### src/rtl/adder_pkg.sv
// -----------------------------------------------------------------------------
// adder_pkg
// Shared configuration and stage-record layout for the pipelined ripple-carry
// adder. The adder width and pipeline depth live here so the slice width, the
// stage record and the slice-placement helper all agree with each other.
// Changing the adder configuration means editing ADDER_WIDTH / ADDER_STAGES.
//
// Contents
//   ADDER_WIDTH   operand/sum width in bits
//   ADDER_STAGES  number of carry slices (= pipeline depth)
//   SLICE         bits added per stage
//   SLICE_OK      configuration sanity flag, checked at elaboration by the top
//   stage_t       one pipeline register bank
//   placeSlice    puts a finished sum slice into the top SLICE bits of a word
// -----------------------------------------------------------------------------
package adder_pkg;

   localparam int ADDER_WIDTH  = 16;
   localparam int ADDER_STAGES = 4;
   localparam int SLICE        = ADDER_WIDTH / ADDER_STAGES;

   // The carry chain must split into equal slices.
   localparam bit SLICE_OK = (ADDER_STAGES > 0) && ((ADDER_WIDTH % ADDER_STAGES) == 0);

   // One stage register bank.
   //   aPend/bPend : operand bits not yet added, already shifted so that the
   //                 next slice to add sits in the low SLICE bits
   //   sumDone     : finished sum slices, shifted down one slice per stage so
   //                 that after the last stage they line up at bit 0
   //   carry       : carry out of the slice added in this stage
   //   ovf         : signed-overflow flag of the slice added in this stage;
   //                 only the last stage's value is meaningful
   typedef struct packed {
      logic                   valid;
      logic                   carry;
      logic                   ovf;
      logic [ADDER_WIDTH-1:0] aPend;
      logic [ADDER_WIDTH-1:0] bPend;
      logic [ADDER_WIDTH-1:0] sumDone;
   } stage_t;

   function automatic logic [ADDER_WIDTH-1:0] placeSlice(input logic [SLICE-1:0] s);
      logic [ADDER_WIDTH-1:0] w;
      w = '0;
      w[ADDER_WIDTH-1 -: SLICE] = s;
      return w;
   endfunction

endpackage

### src/rtl/rca_slice.sv
// -----------------------------------------------------------------------------
// full_adder / rca_slice
// full_adder : one-bit full adder cell.
// rca_slice  : combinational W-bit ripple-carry adder built as a generate
//              chain of full_adder cells.
//
// rca_slice ports
//   a_i, b_i     W-bit operand slices
//   cin_i        carry into bit 0 of the slice
//   sum_o        W-bit slice sum
//   cout_o       carry out of the slice MSB
//   carryMsb_o   carry into the slice MSB (used for signed overflow)
// -----------------------------------------------------------------------------
module full_adder (
   input  logic a_i,
   input  logic b_i,
   input  logic cin_i,
   output logic sum_o,
   output logic cout_o
);

   assign sum_o  = a_i ^ b_i ^ cin_i;
   assign cout_o = (a_i & b_i) | (cin_i & (a_i ^ b_i));

endmodule

module rca_slice
   import adder_pkg::*;
#(
   parameter int W = SLICE
) (
   input  logic [W-1:0] a_i,
   input  logic [W-1:0] b_i,
   input  logic         cin_i,
   output logic [W-1:0] sum_o,
   output logic         cout_o,
   output logic         carryMsb_o
);

   // carry[i] is the carry into bit i; carry[W] leaves the slice.
   logic [W:0] carry;

   assign carry[0] = cin_i;

   for (genvar i = 0; i < W; i++) begin : gBit
      full_adder uFa (
         .a_i   (a_i[i]),
         .b_i   (b_i[i]),
         .cin_i (carry[i]),
         .sum_o (sum_o[i]),
         .cout_o(carry[i+1])
      );
   end

   assign cout_o     = carry[W];
   assign carryMsb_o = carry[W-1];

endmodule

### src/rtl/pipelined_rca_adder.sv
// -----------------------------------------------------------------------------
// pipelined_rca_adder
// Pipelined ripple-carry adder. The WIDTH-bit carry chain is cut into STAGES
// equal slices; stage k adds slice k and registers the result, so the longest
// combinational path is one SLICE-bit ripple. One operand pair is accepted per
// cycle with valid/ready flow control; latency is STAGES cycles.
//
// Ports
//   clk        rising-edge clock
//   rst        synchronous active-high reset
//   in_valid   a, b, cin valid this cycle
//   in_ready   adder accepts input this cycle (low only while stalled)
//   a, b       WIDTH-bit operands (unsigned or two's complement)
//   cin        carry into bit 0
//   out_valid  sum, cout, ovf valid
//   out_ready  consumer accepts the output this cycle
//   sum        a + b + cin modulo 2^WIDTH
//   cout       carry out of bit WIDTH-1
//   ovf        signed overflow (carry into MSB xor carry out of MSB)
// -----------------------------------------------------------------------------
module pipelined_rca_adder
   import adder_pkg::*;
#(
   parameter int WIDTH  = ADDER_WIDTH,
   parameter int STAGES = ADDER_STAGES
) (
   input  logic             clk,
   input  logic             rst,
   input  logic             in_valid,
   output logic             in_ready,
   input  logic [WIDTH-1:0] a,
   input  logic [WIDTH-1:0] b,
   input  logic             cin,
   output logic             out_valid,
   input  logic             out_ready,
   output logic [WIDTH-1:0] sum,
   output logic             cout,
   output logic             ovf
);

   // The stage record is sized by the package, so the instance parameters
   // must match it and the chain must split evenly.
   if (!SLICE_OK || (WIDTH != ADDER_WIDTH) || (STAGES != ADDER_STAGES)) begin : gCfgCheck
      $error("pipelined_rca_adder: WIDTH/STAGES must match adder_pkg and WIDTH %% STAGES must be 0");
   end

   stage_t stage_q [STAGES];
   stage_t stage_d [STAGES];
   stage_t prevRec [STAGES];
   stage_t inRec;

   logic [STAGES-1:0][SLICE-1:0] sliceSum;
   logic [STAGES-1:0]            sliceCout;
   logic [STAGES-1:0]            sliceCmsb;
   logic                         stall;

   // The input port is presented as a virtual stage -1 record: nothing added
   // yet, operands unshifted, cin in the carry field. Every stage then reads
   // its operands and carry from the record feeding it in the same way.
   always_comb begin
      inRec       = '0;
      inRec.valid = in_valid;
      inRec.carry = cin;
      inRec.aPend = a;
      inRec.bPend = b;
      prevRec[0]  = inRec;
      for (int k = 1; k < STAGES; k++) begin
         prevRec[k] = stage_q[k-1];
      end
   end

   for (genvar k = 0; k < STAGES; k++) begin : gSlice
      rca_slice #(.W(SLICE)) uSlice (
         .a_i       (prevRec[k].aPend[SLICE-1:0]),
         .b_i       (prevRec[k].bPend[SLICE-1:0]),
         .cin_i     (prevRec[k].carry),
         .sum_o     (sliceSum[k]),
         .cout_o    (sliceCout[k]),
         .carryMsb_o(sliceCmsb[k])
      );
   end

   // Each stage consumes the low slice of the pending operands, shifts the
   // rest down, and inserts its finished sum slice at the top of sumDone
   // while shifting earlier slices down. After the last stage the slices
   // have reached their final bit positions.
   always_comb begin
      for (int k = 0; k < STAGES; k++) begin
         stage_d[k]         = '0;
         stage_d[k].valid   = prevRec[k].valid;
         stage_d[k].carry   = sliceCout[k];
         stage_d[k].ovf     = sliceCmsb[k] ^ sliceCout[k];
         stage_d[k].aPend   = prevRec[k].aPend >> SLICE;
         stage_d[k].bPend   = prevRec[k].bPend >> SLICE;
         stage_d[k].sumDone = (prevRec[k].sumDone >> SLICE) | placeSlice(sliceSum[k]);
      end
   end

   // A result waiting on a consumer freezes the whole pipe; ready is the
   // combinational complement so an input is never accepted into a frozen pipe.
   assign stall    = stage_q[STAGES-1].valid && !out_ready;
   assign in_ready = !stall;

   // Stage register banks; reset discards everything in flight and wins over
   // any transfer in the same cycle.
   always_ff @(posedge clk) begin
      if (rst) begin
         for (int k = 0; k < STAGES; k++) begin
            stage_q[k] <= '0;
         end
      end else if (!stall) begin
         for (int k = 0; k < STAGES; k++) begin
            stage_q[k] <= stage_d[k];
         end
      end
   end

   assign out_valid = stage_q[STAGES-1].valid;
   assign sum       = stage_q[STAGES-1].sumDone;
   assign cout      = stage_q[STAGES-1].carry;
   assign ovf       = stage_q[STAGES-1].ovf;

endmodule
### config.mk
export PLATFORM = ihp-sg13g2
export DESIGN_NAME = pipelined_rca_adder
export DESIGN_NICKNAME = d
export VERILOG_FILES = /design/src/rtl/adder_pkg.sv /design/src/rtl/rca_slice.sv /design/src/rtl/pipelined_rca_adder.sv
export SDC_FILE = /design/constraint.sdc
export NUM_CORES = 1
export LEC_CHECK = 0
export BUFFER_PORTS_ARGS = -buffer_cell sg13g2_buf_2
export CAP_MARGIN = 20
export CELL_PAD_IN_SITES_DETAIL_PLACEMENT = 0
export CELL_PAD_IN_SITES_GLOBAL_PLACEMENT = 2
export CORE_MARGIN = 20
export CORE_UTILIZATION = 35
export CTS_CLUSTER_SIZE = 7
export DETAILED_ROUTE_END_ITERATION = 10
export PLACE_DENSITY_LB_ADDON = 0.1
export SLEW_MARGIN = 0
export SYNTH_ARGS = -nofsm -noshare
export SYNTH_HDL_FRONTEND = slang
export SYNTH_SLANG_ARGS = --single-unit
### constraint.sdc
create_clock -name clk -period 1.15 [get_ports clk]
set_clock_uncertainty 0.2 [all_clocks]
set_input_delay 0.0575 -clock clk [delete_from_list [all_inputs] [get_ports clk]]
set_output_delay 0.0575 -clock clk [all_outputs]
set_load 0.01 [all_outputs]
# [Word-level counts from Yosys, hierarchy flattened]
# Memories as Yosys holds them, arrays and structs flattened.
# Index checks and enable logic that the tools add are counted.
[word_totals] register_bits=0 ram_bits=172 inputBits=37 output_inout_bits=20 wordCells=104 memories=1
[op_classes] n_mux=9 bitwise_logic=91 n_reduce_logical=3
[mem_list] name="stage_q" depth=4 width=43 read_ports=4 rd_ports_with_merged_regs=0 wr=4 line="pipelined_rca_adder.sv:47" text="stage_t stage_q [STAGES];"
[op_table] op="$mux W43" n=4
[op_table] op="$or A12 B16 Y16" n=3
[op_table] op="$xor A1 B1 Y1" n=36
[op_table] op="$and A1 B1 Y1" n=32
[op_table] op="$or A1 B1 Y1" n=20
[op_table] op="$mux W1" n=5
[op_table] op="$logic_not A1 Y1" n=2
[op_table] op="$logic_and A1 B1 Y1" n=1

# [Logic depth before layout (Yosys ltp)]
# Gate-level depths: netlist of the first run.
# An unclocked memory read counts as a cell.
[logic_depth] word_depth=12 mapped_depth=7

# [Modules after synthesis]
# Synthesis of the first run repeated with hierarchy kept, for this count alone.
[hier_totals] cells_unflattened=503 area_unflattened_um2=9171.8
[by_module_without_submodules] module="pipelined_rca_adder" instances=1 cells_each=423 area_per_inst_um2=8329.9
[by_module_without_submodules] module="full_adder" instances=16 cells_each=5 area_per_inst_um2=52.6

# [Worst setup path after synthesis of the first run]
# OpenSTA, ideal clock, no wires.
[synth_path] path_kind="flip-flop to flip-flop" from="mem stage_q[2][16] (netlist name)" to="mem stage_q[3][15] (netlist name)" setup_time_ns=0.124 arrival_time_ns=0.856 slack_ns=-0.030 stages_incl_launch_ff=7 synth_period_minus_slack_ns=1.180 path_cell_list="dfrbpq_1 > a21oi_2 > o21ai_1 > a21o_1 > buf_8 > and4_1 > nor3_2"
[synth_rtl] item="start: declaration" line="pipelined_rca_adder.sv:47"

==> results of run 1 <==
-- metrics by stage --
| step | utilization [%] | TNS (ps) | cell area (um2) | hold slack, ps | worst slack, ps |
|---|---|---|---|---|---|
| final | 52.38 | -50.51 | 12280 | -40.69 | -17.87 |
| after global routing | 52.38 | -1219 | 12280 | -27.60 | -77.00 |
| after CTS | 50.01 | -291.2 | 11720 | -47.88 | -27.32 |
| after detailed placement | 43.12 | -3501 | 10110 | 34.71 | -85.30 |
| after global placement | 43.12 | -723.3 | 10110 | 31.74 | -41.71 |
| after floorplan | - | 0 | 9184 | -32.10 | 0.1087 |
-- area by class of cell --
type	count	area share, %
sequential	97	38.78
multi-input combinational	375	28.77
timing repair buffer	174	19.73
clock buffer	17	6.103
tie	97	5.734
clock inverter	15	0.6650
inverter	4	0.2217
-- timing repair --
action | in CTS | in global routing
endpoints found under the setup margin | 94 | 93
setup buffers | 4 | 5
resized for setup | 22 | 82
endpoints found under the hold margin | 47 | 1
pin swaps | 8 | 29
-- placed cells by master (no fill, tap or decap) --
cell / instances
dlygate4sd3_1: 36
nor3_2: 5
or4_1: 3
nor2_2: 8
buf_2: 71
nand2_2: 12
xor2_1: 5
inv_1: 18
nand4_1: 9
tiehi: 97
buf_16: 27
and2_1: 4
nor2_1: 10
buf_4: 10
nor3_1: 2
a21o_1: 5
or2_1: 8
nor2b_2: 1
a221oi_1: 5
mux2_1: 3
o21ai_1: 10
xnor2_1: 19
nand3_1: 5
a21o_2: 4
a21oi_2: 17
buf_8: 14
dfrbpq_2: 5
dfrbpq_1: 92
buf_1: 33
a21oi_1: 79
inv_4: 1
nand2_1: 159
and4_1: 2
-- power by group through the flow --
stage                     Sequential (mW)  Combinational [mW]  Clock (mW)
after floorplan                      4.86               0.261           0
after global placement               4.87               0.412           0
after detailed placement             4.87               0.416           0
after CTS                            4.83               0.509        3.28
after global routing                 4.84               0.607        3.40
final                                4.83               0.540        3.18
-- per-layer routing --
layer | part of all wire (%) | wire length, um | track usage, % | vias to the layer above
Metal1 | - | - | - | 2204
Metal2 | 53 | 7967 | 12.45 | 1618
Metal3 | 47 | 7144 | 9.590 | 8
Metal4 | 0.40 | 60 | 0 | 0
Metal5 | 0 | 0 | 0 | -
-- worst reg2reg max path, stage delays in order, from the launching register on --
cell and delay [ps]:
dfrbpq_1 170, nor2b_2 100, buf_8 100, buf_16 80
buf_16 70, or4_1 180, a21o_1 110, nand4_1 30
-- worst max-delay path by stage --
stage,to,cells after the start
2_1_floorplan,stage_q[3][15],6
3_3_place_gp,stage_q[0][41],5
3_5_place_dp,stage_q[3][5],6
4_1_cts,stage_q[3][13],7
5_1_grt,in_ready,5
6_report,stage_q[1][15],7
-- cells by family after synthesis --
kind of cell | after synthesis
xor+xnor | 24
flops | 97
buf+inv | 40
simple gates | 228
mux | 3
other cells | 1
compound gates | 120
==> flow_metrics.env, run 1 <==
export IMPL_crit_path_start="stage_q[3][42]"
export IMPL_antenna_found_initial=0
export IMPL_clock_latency_ps=300
export IMPL_ir_drop_uv=17190
export IMPL_drv_fanout=1
export IMPL_cp_max_fo=4
export IMPL_synth_compound_area_share_pct=13.62
export IMPL_outcome="finished with violations"
export IMPL_die_w_um=195.6
export IMPL_p_switching_mw=1.373
export IMPL_yosysTopAreaCellShare_pct=56.07
export IMPL_final_hold_violation_count=2
export IMPL_cp_end_kind="register"
export IMPL_hold_depth=6
export IMPL_syn_area_um2=8475
export IMPL_hold_buffers=38
export IMPL_syn2layout_area_growth_pct=44.87
export IMPL_wl_per_cell_um=19.48
export IMPL_largest_register="stage_q"
export IMPL_largest_reg_flops=97
export IMPL_core_area_um2=23440
export IMPL_setup_viol=4
export IMPL_antenna_left=0
export IMPL_r2r_start="stage_q[3][42]"
export IMPL_worst_pin_slew_ps=174.3
export IMPL_max_freq_mhz=856.3
export IMPL_grt_pass1_wl_um=24440
export IMPL_drt_iter0_drc=81
export IMPL_diodes=0
export IMPL_initial_utilization_pct=36.15
export IMPL_ys_flop_type="dfrbpq_1"
export IMPL_path_cells="nor2b_2 -> buf_8 -> buf_16 -> buf_16 -> or4_1 -> a21o_1 -> nand4_1"
export IMPL_finalPower_mw=8.547
export IMPL_cp_top_family="simple AND/OR/NAND/NOR gates"
export IMPL_worstRegToRegCells=7
export IMPL_hold_path_class="in2reg"
export IMPL_synth_cells=513
export IMPL_p_comb_share_pct=6.3
export IMPL_clk_pin_slew_ps=30
export IMPL_synth_mux_area_share_pct=0.6423
export IMPL_holdPathEnd="stage_q[0][13]"
export IMPL_fillers=1358
export IMPL_rsz0062_at_grt="true"
export IMPL_cts_tree="built"
export IMPL_pin_count=57
export IMPL_relSlewSlack_pct=93.05
export IMPL_cts_root_buffer="buf_8"
export IMPL_fin_ws_ps=-17.87
export IMPL_critPathBufInv=3
export IMPL_vias_per_cell=4.917
export IMPL_die_area_um2=38260
export IMPL_yosys_register_bits=97
export IMPL_yosysSeqAreaShare_pct=56.07
export IMPL_rows=40
export IMPL_nWellTaps=0
export IMPL_maxCapViolations=0
export IMPL_synth_area_leaders="dfrbpq_1, nand2_1, a21oi_1, xnor2_1, buf_2"
export IMPL_setup_worst_path_start_class="register"
export IMPL_place_hpwl_um=11350
export IMPL_finalCritPeriodShare_pct=101.6
export IMPL_r2r_end="stage_q[1][15]"
export IMPL_cpMostUsedCell="buf_16"
export IMPL_crit_required_ps=1130
export IMPL_yosysWarnings=1
export IMPL_leakagePower_nw=780.1
export IMPL_layout_drive_gt1_share_pct=22.46
export IMPL_numCtsBuffers=17
export IMPL_syn_avg_cell_area_um2=16.52
export IMPL_die_h_um=195.6
export IMPL_nets=803
export IMPL_top_regs="stage_q (97)"
export IMPL_grt_pass1_vias=4193
export IMPL_yosysMostFrequentCell="nand2_1"
export IMPL_cpMaxStageDelayCell="or4_1"
export IMPL_internal_power_mw=7.173
export IMPL_synth_comb_area_leader="simple AND/OR/NAND/NOR gates"
export IMPL_io_buffers=56
export IMPL_wirelength_um=15170
export IMPL_grtUsageTotal_pct=5.443
export IMPL_firstDrtPassIters=4
export IMPL_synth_commonest_cells="nand2_1, dfrbpq_1, a21oi_1, buf_2, xnor2_1"
export IMPL_synth_simple_area_share_pct=21.09
export IMPL_min_delay_start="b[0]"
export IMPL_htree_levels=4
export IMPL_overflow=0
export IMPL_fin_cells=779
export IMPL_violations="hold timing, fanout limit, setup timing"
export IMPL_power_density_nw_per_um2=696.1
export IMPL_power_frac_clock_pct=37.2
export IMPL_rrSetupSlack_ps=-20
export IMPL_multi_input_area_um2=3533
export IMPL_slew_viol_final=0
export IMPL_place_inst=702
export IMPL_crit_type="reg2reg"
export IMPL_synthXorXnorAreaFrac_pct=4.110
export IMPL_sw_frac_of_total_pct=16.07
export IMPL_ys_types=28
export IMPL_vias=3830
export IMPL_seqPwrFrac_pct=56.5
export IMPL_layout_area_seq_um2=4761
export IMPL_critical_path_max_stage_delay_ps=180
export IMPL_fin_crit_ps=1168
export IMPL_yosysTopAreaCell="dfrbpq_1"
export IMPL_arrival_ps=1150
export IMPL_gp_congestion=0.5252
export IMPL_clockBufferDepth=2
export IMPL_whs_ps=-40.69
export IMPL_cts_sinks=97
export IMPL_grt_max_degree=17
export IMPL_drc=0
Power figures use the tool's default switching activity.
==> run 2, diff against run 1 <==
- ABC_AREA: unset -> 1
- CAP_MARGIN: 20 -> 0
- CORE_UTILIZATION: 35 -> 34
==> run 2 against run 1 <==
The flow finishes with violations (fanout limit). Synthesized cell count down 8.0%. Cell area down 8.9%. Die area down 4.2%. Sequential share of layout area up 3.8 points. Power down 0.98%. Area after synthesis down 7.9%. Critical path type unchanged. Clock power about the same.
==> flow_metrics.env, run 2 <==
export IMPL_outcome="finished with violations"
export IMPL_violations="fanout limit"
export IMPL_vias=3306
export IMPL_wl_metal4_um=40
export IMPL_synth_commonest_cells="nand2_1, dfrbpq_1, o21ai_1, inv_1"
export IMPL_initial_utilization_pct=35.01
export IMPL_metal3_length_um=5758
export IMPL_die_area_um2=36670
export IMPL_fillers=1317
export IMPL_wl_metal2_um=7275
export IMPL_clock_latency_ps=300
export IMPL_r2r_start="stage_q[3][42]"
export IMPL_synth_cells=472
export IMPL_syn_avg_cell_area_um2=16.53
export IMPL_final_area_um2=11190
export IMPL_grt_pass1_vias=3625
export IMPL_synth_area_leaders="dfrbpq_1, nand2_1, o21ai_1, inv_1, xor2_1"
export IMPL_cp_endpoint="stage_q[3][40]"
export IMPL_cts_root_buffer="buf_8"
export IMPL_setup_viol=0
export IMPL_ir_drop_uv=19000
export IMPL_nets=759
export IMPL_cp_max_fo=7
export IMPL_fin_cells=735
export IMPL_rsz0062_at_grt="true"
export IMPL_fin_tns_setup_ps=0
export IMPL_yosysTopAreaCell="dfrbpq_1"
export IMPL_drt_iter0_drc=83
export IMPL_antenna_left=0
export IMPL_antenna_found_initial=0
export IMPL_htree_levels=4
export IMPL_fin_crit_ps=1121
export IMPL_hold_path_class="reg2reg"
export IMPL_r2r_end="stage_q[3][40]"
export IMPL_crit_type="reg2reg"
export IMPL_yosys_register_bits=97
export IMPL_top_regs="stage_q (97)"
export IMPL_grtUsageTotal_pct=4.978
export IMPL_relSlewSlack_pct=93.12
export IMPL_arrival_ps=1100
export IMPL_fin_ws_ps=28.65
export IMPL_clk_pin_slew_ps=30
export IMPL_pin_count=57
export IMPL_core_area_um2=22290
export IMPL_layout_drive_gt1_share_pct=20.41
export IMPL_ys_flop_type="dfrbpq_1"
export IMPL_die_w_um=191.5
export IMPL_crit_required_ps=1130
export IMPL_cts_tree="built"
export IMPL_drc=0
export IMPL_cp_end_kind="register"
export IMPL_largest_reg_flops=97
export IMPL_wl_per_cell_um=17.79
export IMPL_placed_area_um2=9366
export IMPL_maxCapViolations=0
export IMPL_drv_fanout=1
export IMPL_ys_types=20
export IMPL_place_hpwl_um=9672
export IMPL_clockBufferDepth=2
export IMPL_vias_per_cell=4.498
export IMPL_slew_viol_final=0
export IMPL_worstRegToRegCells=7
export IMPL_pre_cts_ws_ps=-17.29
export IMPL_whs_ps=82.00
export IMPL_worst_pin_slew_ps=172.5
export IMPL_yosysMostFrequentCell="nand2_1"
export IMPL_syn_area_um2=7804
export IMPL_rows=39
export IMPL_place_inst=649
export IMPL_die_h_um=191.5
export IMPL_crit_path_start="stage_q[3][42]"
export IMPL_gp_congestion=0.4949
export IMPL_rrSetupSlack_ps=30
export IMPL_largest_register="stage_q"
export IMPL_final_cell_mix="nand2_1, tiehi, o21ai_1"
export IMPL_layout_commonest_cell="nand2_1"
export IMPL_overflow=0
export IMPL_numCtsBuffers=17
export IMPL_wirelength_um=13070
export IMPL_syn2layout_area_growth_pct=43.36
export IMPL_cts_sinks=97
export IMPL_io_buffers=56
export IMPL_yosysSeqAreaShare_pct=60.89
export IMPL_grt_max_degree=17
export IMPL_final_hold_violation_count=0
export IMPL_diodes=0
export IMPL_setup_worst_path_start_class="register"
export IMPL_leakagePower_nw=766.3
export IMPL_yosysWarnings=1
export IMPL_grt_pass1_wl_um=21000
export IMPL_power_density_nw_per_um2=756.5
export IMPL_max_freq_mhz=891.8
export IMPL_firstDrtPassIters=4
export IMPL_nWellTaps=0
export IMPL_yosysTopAreaCellShare_pct=60.89
export IMPL_finalCritPeriodShare_pct=97.51
==> run 2: changes by cell type after synthesis, sizes merged, moves of 8 or more <==
cell   change
inv       +57
xnor2     -15
or2        -8
nand2     -19
a21o       -8
a21oi     -94
nand4      -9
o21ai     +83
buf       -16
==> run 2: through the flow <==
stage,utilization [%],power [mW]
finish,50.19,8.463
detailed placement,42.02,5.241
floorplan,-,5.084
global placement,42.02,5.236
CTS,48.57,8.527
global route,50.19,8.760
==> run 2: power by group <==
| group | switching [mW] | internal, mW | total (mW) |
|---|---|---|---|
| logic | 0.228 | 0.252 | 0.480 |
| registers | 0.0530 | 4.77 | 4.82 |
| clock network | 1.04 | 2.12 | 3.16 |
| total | 1.32 | 7.14 | 8.46 |
==> run 2: logic make-up (layout without fill, tap and decap cells) <==
logic type / Yosys count / count (layout) / synth area share [%]
other: 1 / 97 / 0.09300
DFF: 97 / 97 / 60.89
buffers and inverters: 81 / 248 / 7.091
xor gates and xnor gates: 15 / 15 / 2.790
and+or+nand+nor: 182 / 182 / 17.93
AOI/OAI and AO/OA: 96 / 96 / 11.21
==> run 2: final cells by class <==
class                      count  area, um2  share of cell area [%]
clock inverter                15      81.65                  0.7298
timing repair buffer         155       1970                   17.61
tie                           97      704.0                   6.293
multi-input combinational    293       2560                   22.88
clock buffer                  17      749.3                   6.698
sequential                    97       4768                   42.62
inverter                      61      353.8                   3.163
==> run 2: how the worst min path moves through the flow <==
stage | endpoint | startpoint | slack [ps] | cells after the start
6_report | stage_q[2][6] | stage_q[1][10] | 80 | 2
2_1_floorplan | stage_q[0][20] | b[8] | -40 | 2
4_1_cts | stage_q[0][38] | a[14] | 80 | 4
3_3_place_gp | stage_q[0][25] | b[13] | 20 | 3
5_1_grt | stage_q[2][6] | stage_q[1][10] | 50 | 2
3_5_place_dp | stage_q[0][34] | a[10] | 30 | 3
==> run 2: timing repair <==
action                                 in CTS  in global routing
setup buffers                               0                 16
pin swaps                                   0                 13
gates resized for setup                     3                 52
setup endpoints to repair                   8                 41
endpoints found under the hold margin      68                  0
hold buffers                               38                  0
==> run 2: worst max-delay path, cell delays in order, from the launching register on <==
cell      delay (ps)
dfrbpq_1         170
nor2b_2           90
nor2_2            60
buf_1            110
buf_4            130
buf_1            100
nand3_1          110
nand2_1           50
==> run 2: routing by layer <==
layer   vias up  GRT usage, %  part of all wire (%)
Metal1     1972             -                     -
Metal2     1324         11.86                    56
Metal3       10         8.422                    44
Metal4        0             0                  0.31
Metal5        -             0                     0
==> run 3, diff against run 2 <==
- CORE_MARGIN: 20 -> unset
==> run 3 against run 2 <==
The run ends with hold timing, fanout limit unresolved. Flip-flop and latch count stayed put. Clock power hardly changed. Highest routed layer unchanged. Setup slack worse by 11 ps. Cell area is 0.76% lower. Critical path depth is 1 higher.
==> flow_metrics.env, run 3 (synthesized netlist as in run 2, its figures left out) <==
export IMPL_outcome="finished with violations"
export IMPL_cts_root_buffer="buf_8"
export IMPL_ir_drop_uv=57280
export IMPL_maxCapViolations=0
export IMPL_drc=0
export IMPL_rsz0062_at_grt="true"
export IMPL_wirelength_um=13300
export IMPL_vias_per_cell=4.570
export IMPL_placed_area_um2=9188
export IMPL_firstDrtPassIters=3
export IMPL_final_hold_violation_count=7
export IMPL_rows=39
export IMPL_numCtsBuffers=17
export IMPL_wl_per_cell_um=18.37
export IMPL_die_h_um=186.5
export IMPL_gp_congestion=0.4961
export IMPL_overflow=0
export IMPL_layout_commonest_cell="nand2_1"
export IMPL_leakagePower_nw=762.5
export IMPL_fin_crit_ps=1133
export IMPL_grt_pass1_wl_um=21490
export IMPL_nets=748
export IMPL_syn2layout_area_growth_pct=42.27
export IMPL_arrival_ps=1110
export IMPL_hold_buffers=37
export IMPL_path_cells="nor2_2 -> o21ai_1 -> nand2_2 -> nand2_2 -> nand2_2 -> nand3_1 -> nand3_1 -> nand2_1"
export IMPL_clk_pin_slew_ps=30
export IMPL_io_buffers=56
export IMPL_hold_path_class="in2reg"
export IMPL_layout_drive_gt1_share_pct=22.24
export IMPL_finalCritPeriodShare_pct=98.48
export IMPL_top_regs="stage_q (97)"
export IMPL_setup_worst_path_start_class="register"
export IMPL_critical_path_max_stage_delay_ps=200
export IMPL_grt_pass1_vias=3614
export IMPL_fin_util_pct=49.81
export IMPL_violations="hold timing, fanout limit"
export IMPL_largest_reg_flops=97
export IMPL_slew_viol_final=0
export IMPL_grtUsageTotal_pct=5.440
export IMPL_final_area_um2=11100
export IMPL_worst_pin_slew_ps=171.5
export IMPL_relSlewSlack_pct=93.16
export IMPL_pre_cts_ws_ps=-19.59
export IMPL_clock_latency_ps=300
export IMPL_cp_max_fo=4
export IMPL_diodes=0
export IMPL_cpMaxStageDelayCell="dfrbpq_2"
export IMPL_cts_tree="built"
export IMPL_setup_viol=0
export IMPL_pin_count=57
export IMPL_cp_end_kind="register"
export IMPL_crit_required_ps=1130
export IMPL_fin_ws_ps=17.48
export IMPL_core_area_um2=22290
export IMPL_nWellTaps=0
export IMPL_cpMostUsedCell="nand2_2"
export IMPL_whs_ps=-34.76
export IMPL_critPathBufInv=0
export IMPL_grt_max_degree=17
export IMPL_clockBufferDepth=2
export IMPL_htree_levels=4
export IMPL_drv_fanout=1
export IMPL_cp_top_family="simple AND/OR/NAND/NOR gates"
export IMPL_power_density_nw_per_um2=761.5
export IMPL_crit_type="reg2reg"
export IMPL_vias=3309
export IMPL_drt_iter0_drc=89
export IMPL_final_cell_mix="nand2_1, tiehi, o21ai_1"
export IMPL_die_area_um2=34780
export IMPL_antenna_found_initial=0
export IMPL_cts_sinks=97
export IMPL_largest_register="stage_q"
export IMPL_initial_utilization_pct=35.01
export IMPL_antenna_left=0
export IMPL_die_w_um=186.5
export IMPL_max_freq_mhz=883.0
export IMPL_place_hpwl_um=9984
[run 3: per-stage QoR]
step | TNS (ps) | total power, mW | instances
detailed placement | -109.5 | 5.231 | 645
floorplan | 0 | 5.084 | 568
CTS | -201.2 | 8.524 | 714
global route | -2333 | 8.741 | 724
global placement | 0 | 5.225 | 645
finish | 0 | 8.454 | 724
[run 3: routing by layer]
| layer | GRT usage (%) | routed length, um | up-vias |
|---|---|---|---|
| Metal2 | 13.16 | 7518 | 1351 |
| Metal1 | - | - | 1956 |
| Metal5 | 0 | 0 | - |
| Metal4 | 0 | 7 | 0 |
| Metal3 | 9.004 | 5776 | 2 |
[run 3: timing repair]
item,CTS,global route
pin swaps,0,16
setup buffers,0,10
endpoints found under the setup margin,28,92
gates resized for setup,2,74
hold endpoints to repair,53,5
[run 3: worst reg2reg max path, stage by stage (launching register included)]
cell	delay (ps)
dfrbpq_2	200
nor2_2	40
o21ai_1	160
nand2_2	100
nand2_2	50
nand2_2	70
nand3_1	60
nand3_1	80
nand2_1	50
[run 3: final timing paths]
kind              cells after the start              to           start  slack (ps)
setup / recovery                      8  stage_q[3][40]  stage_q[2][28]          20
hold / removal                        7  stage_q[1][20]       out_ready         -30
setup reg to reg                      8  stage_q[3][40]  stage_q[2][28]          20
hold reg to reg                       2  stage_q[3][40]  stage_q[3][40]          80
[run 3: area by class of cell]
class	count	area, um2
fillers	1363	11190
flip-flops and latches	97	4766
multi-input cells	293	2600
repair buffers	144	1847
clock buffers	17	749.3
tie cells	97	704.0
inverters	61	353.8
clock inverters	15	81.65
[run 3: power breakdown]
part	internal [mW]	switching [mW]
clock network	2.12	1.04
registers	4.77	0.0548
logic	0.240	0.229
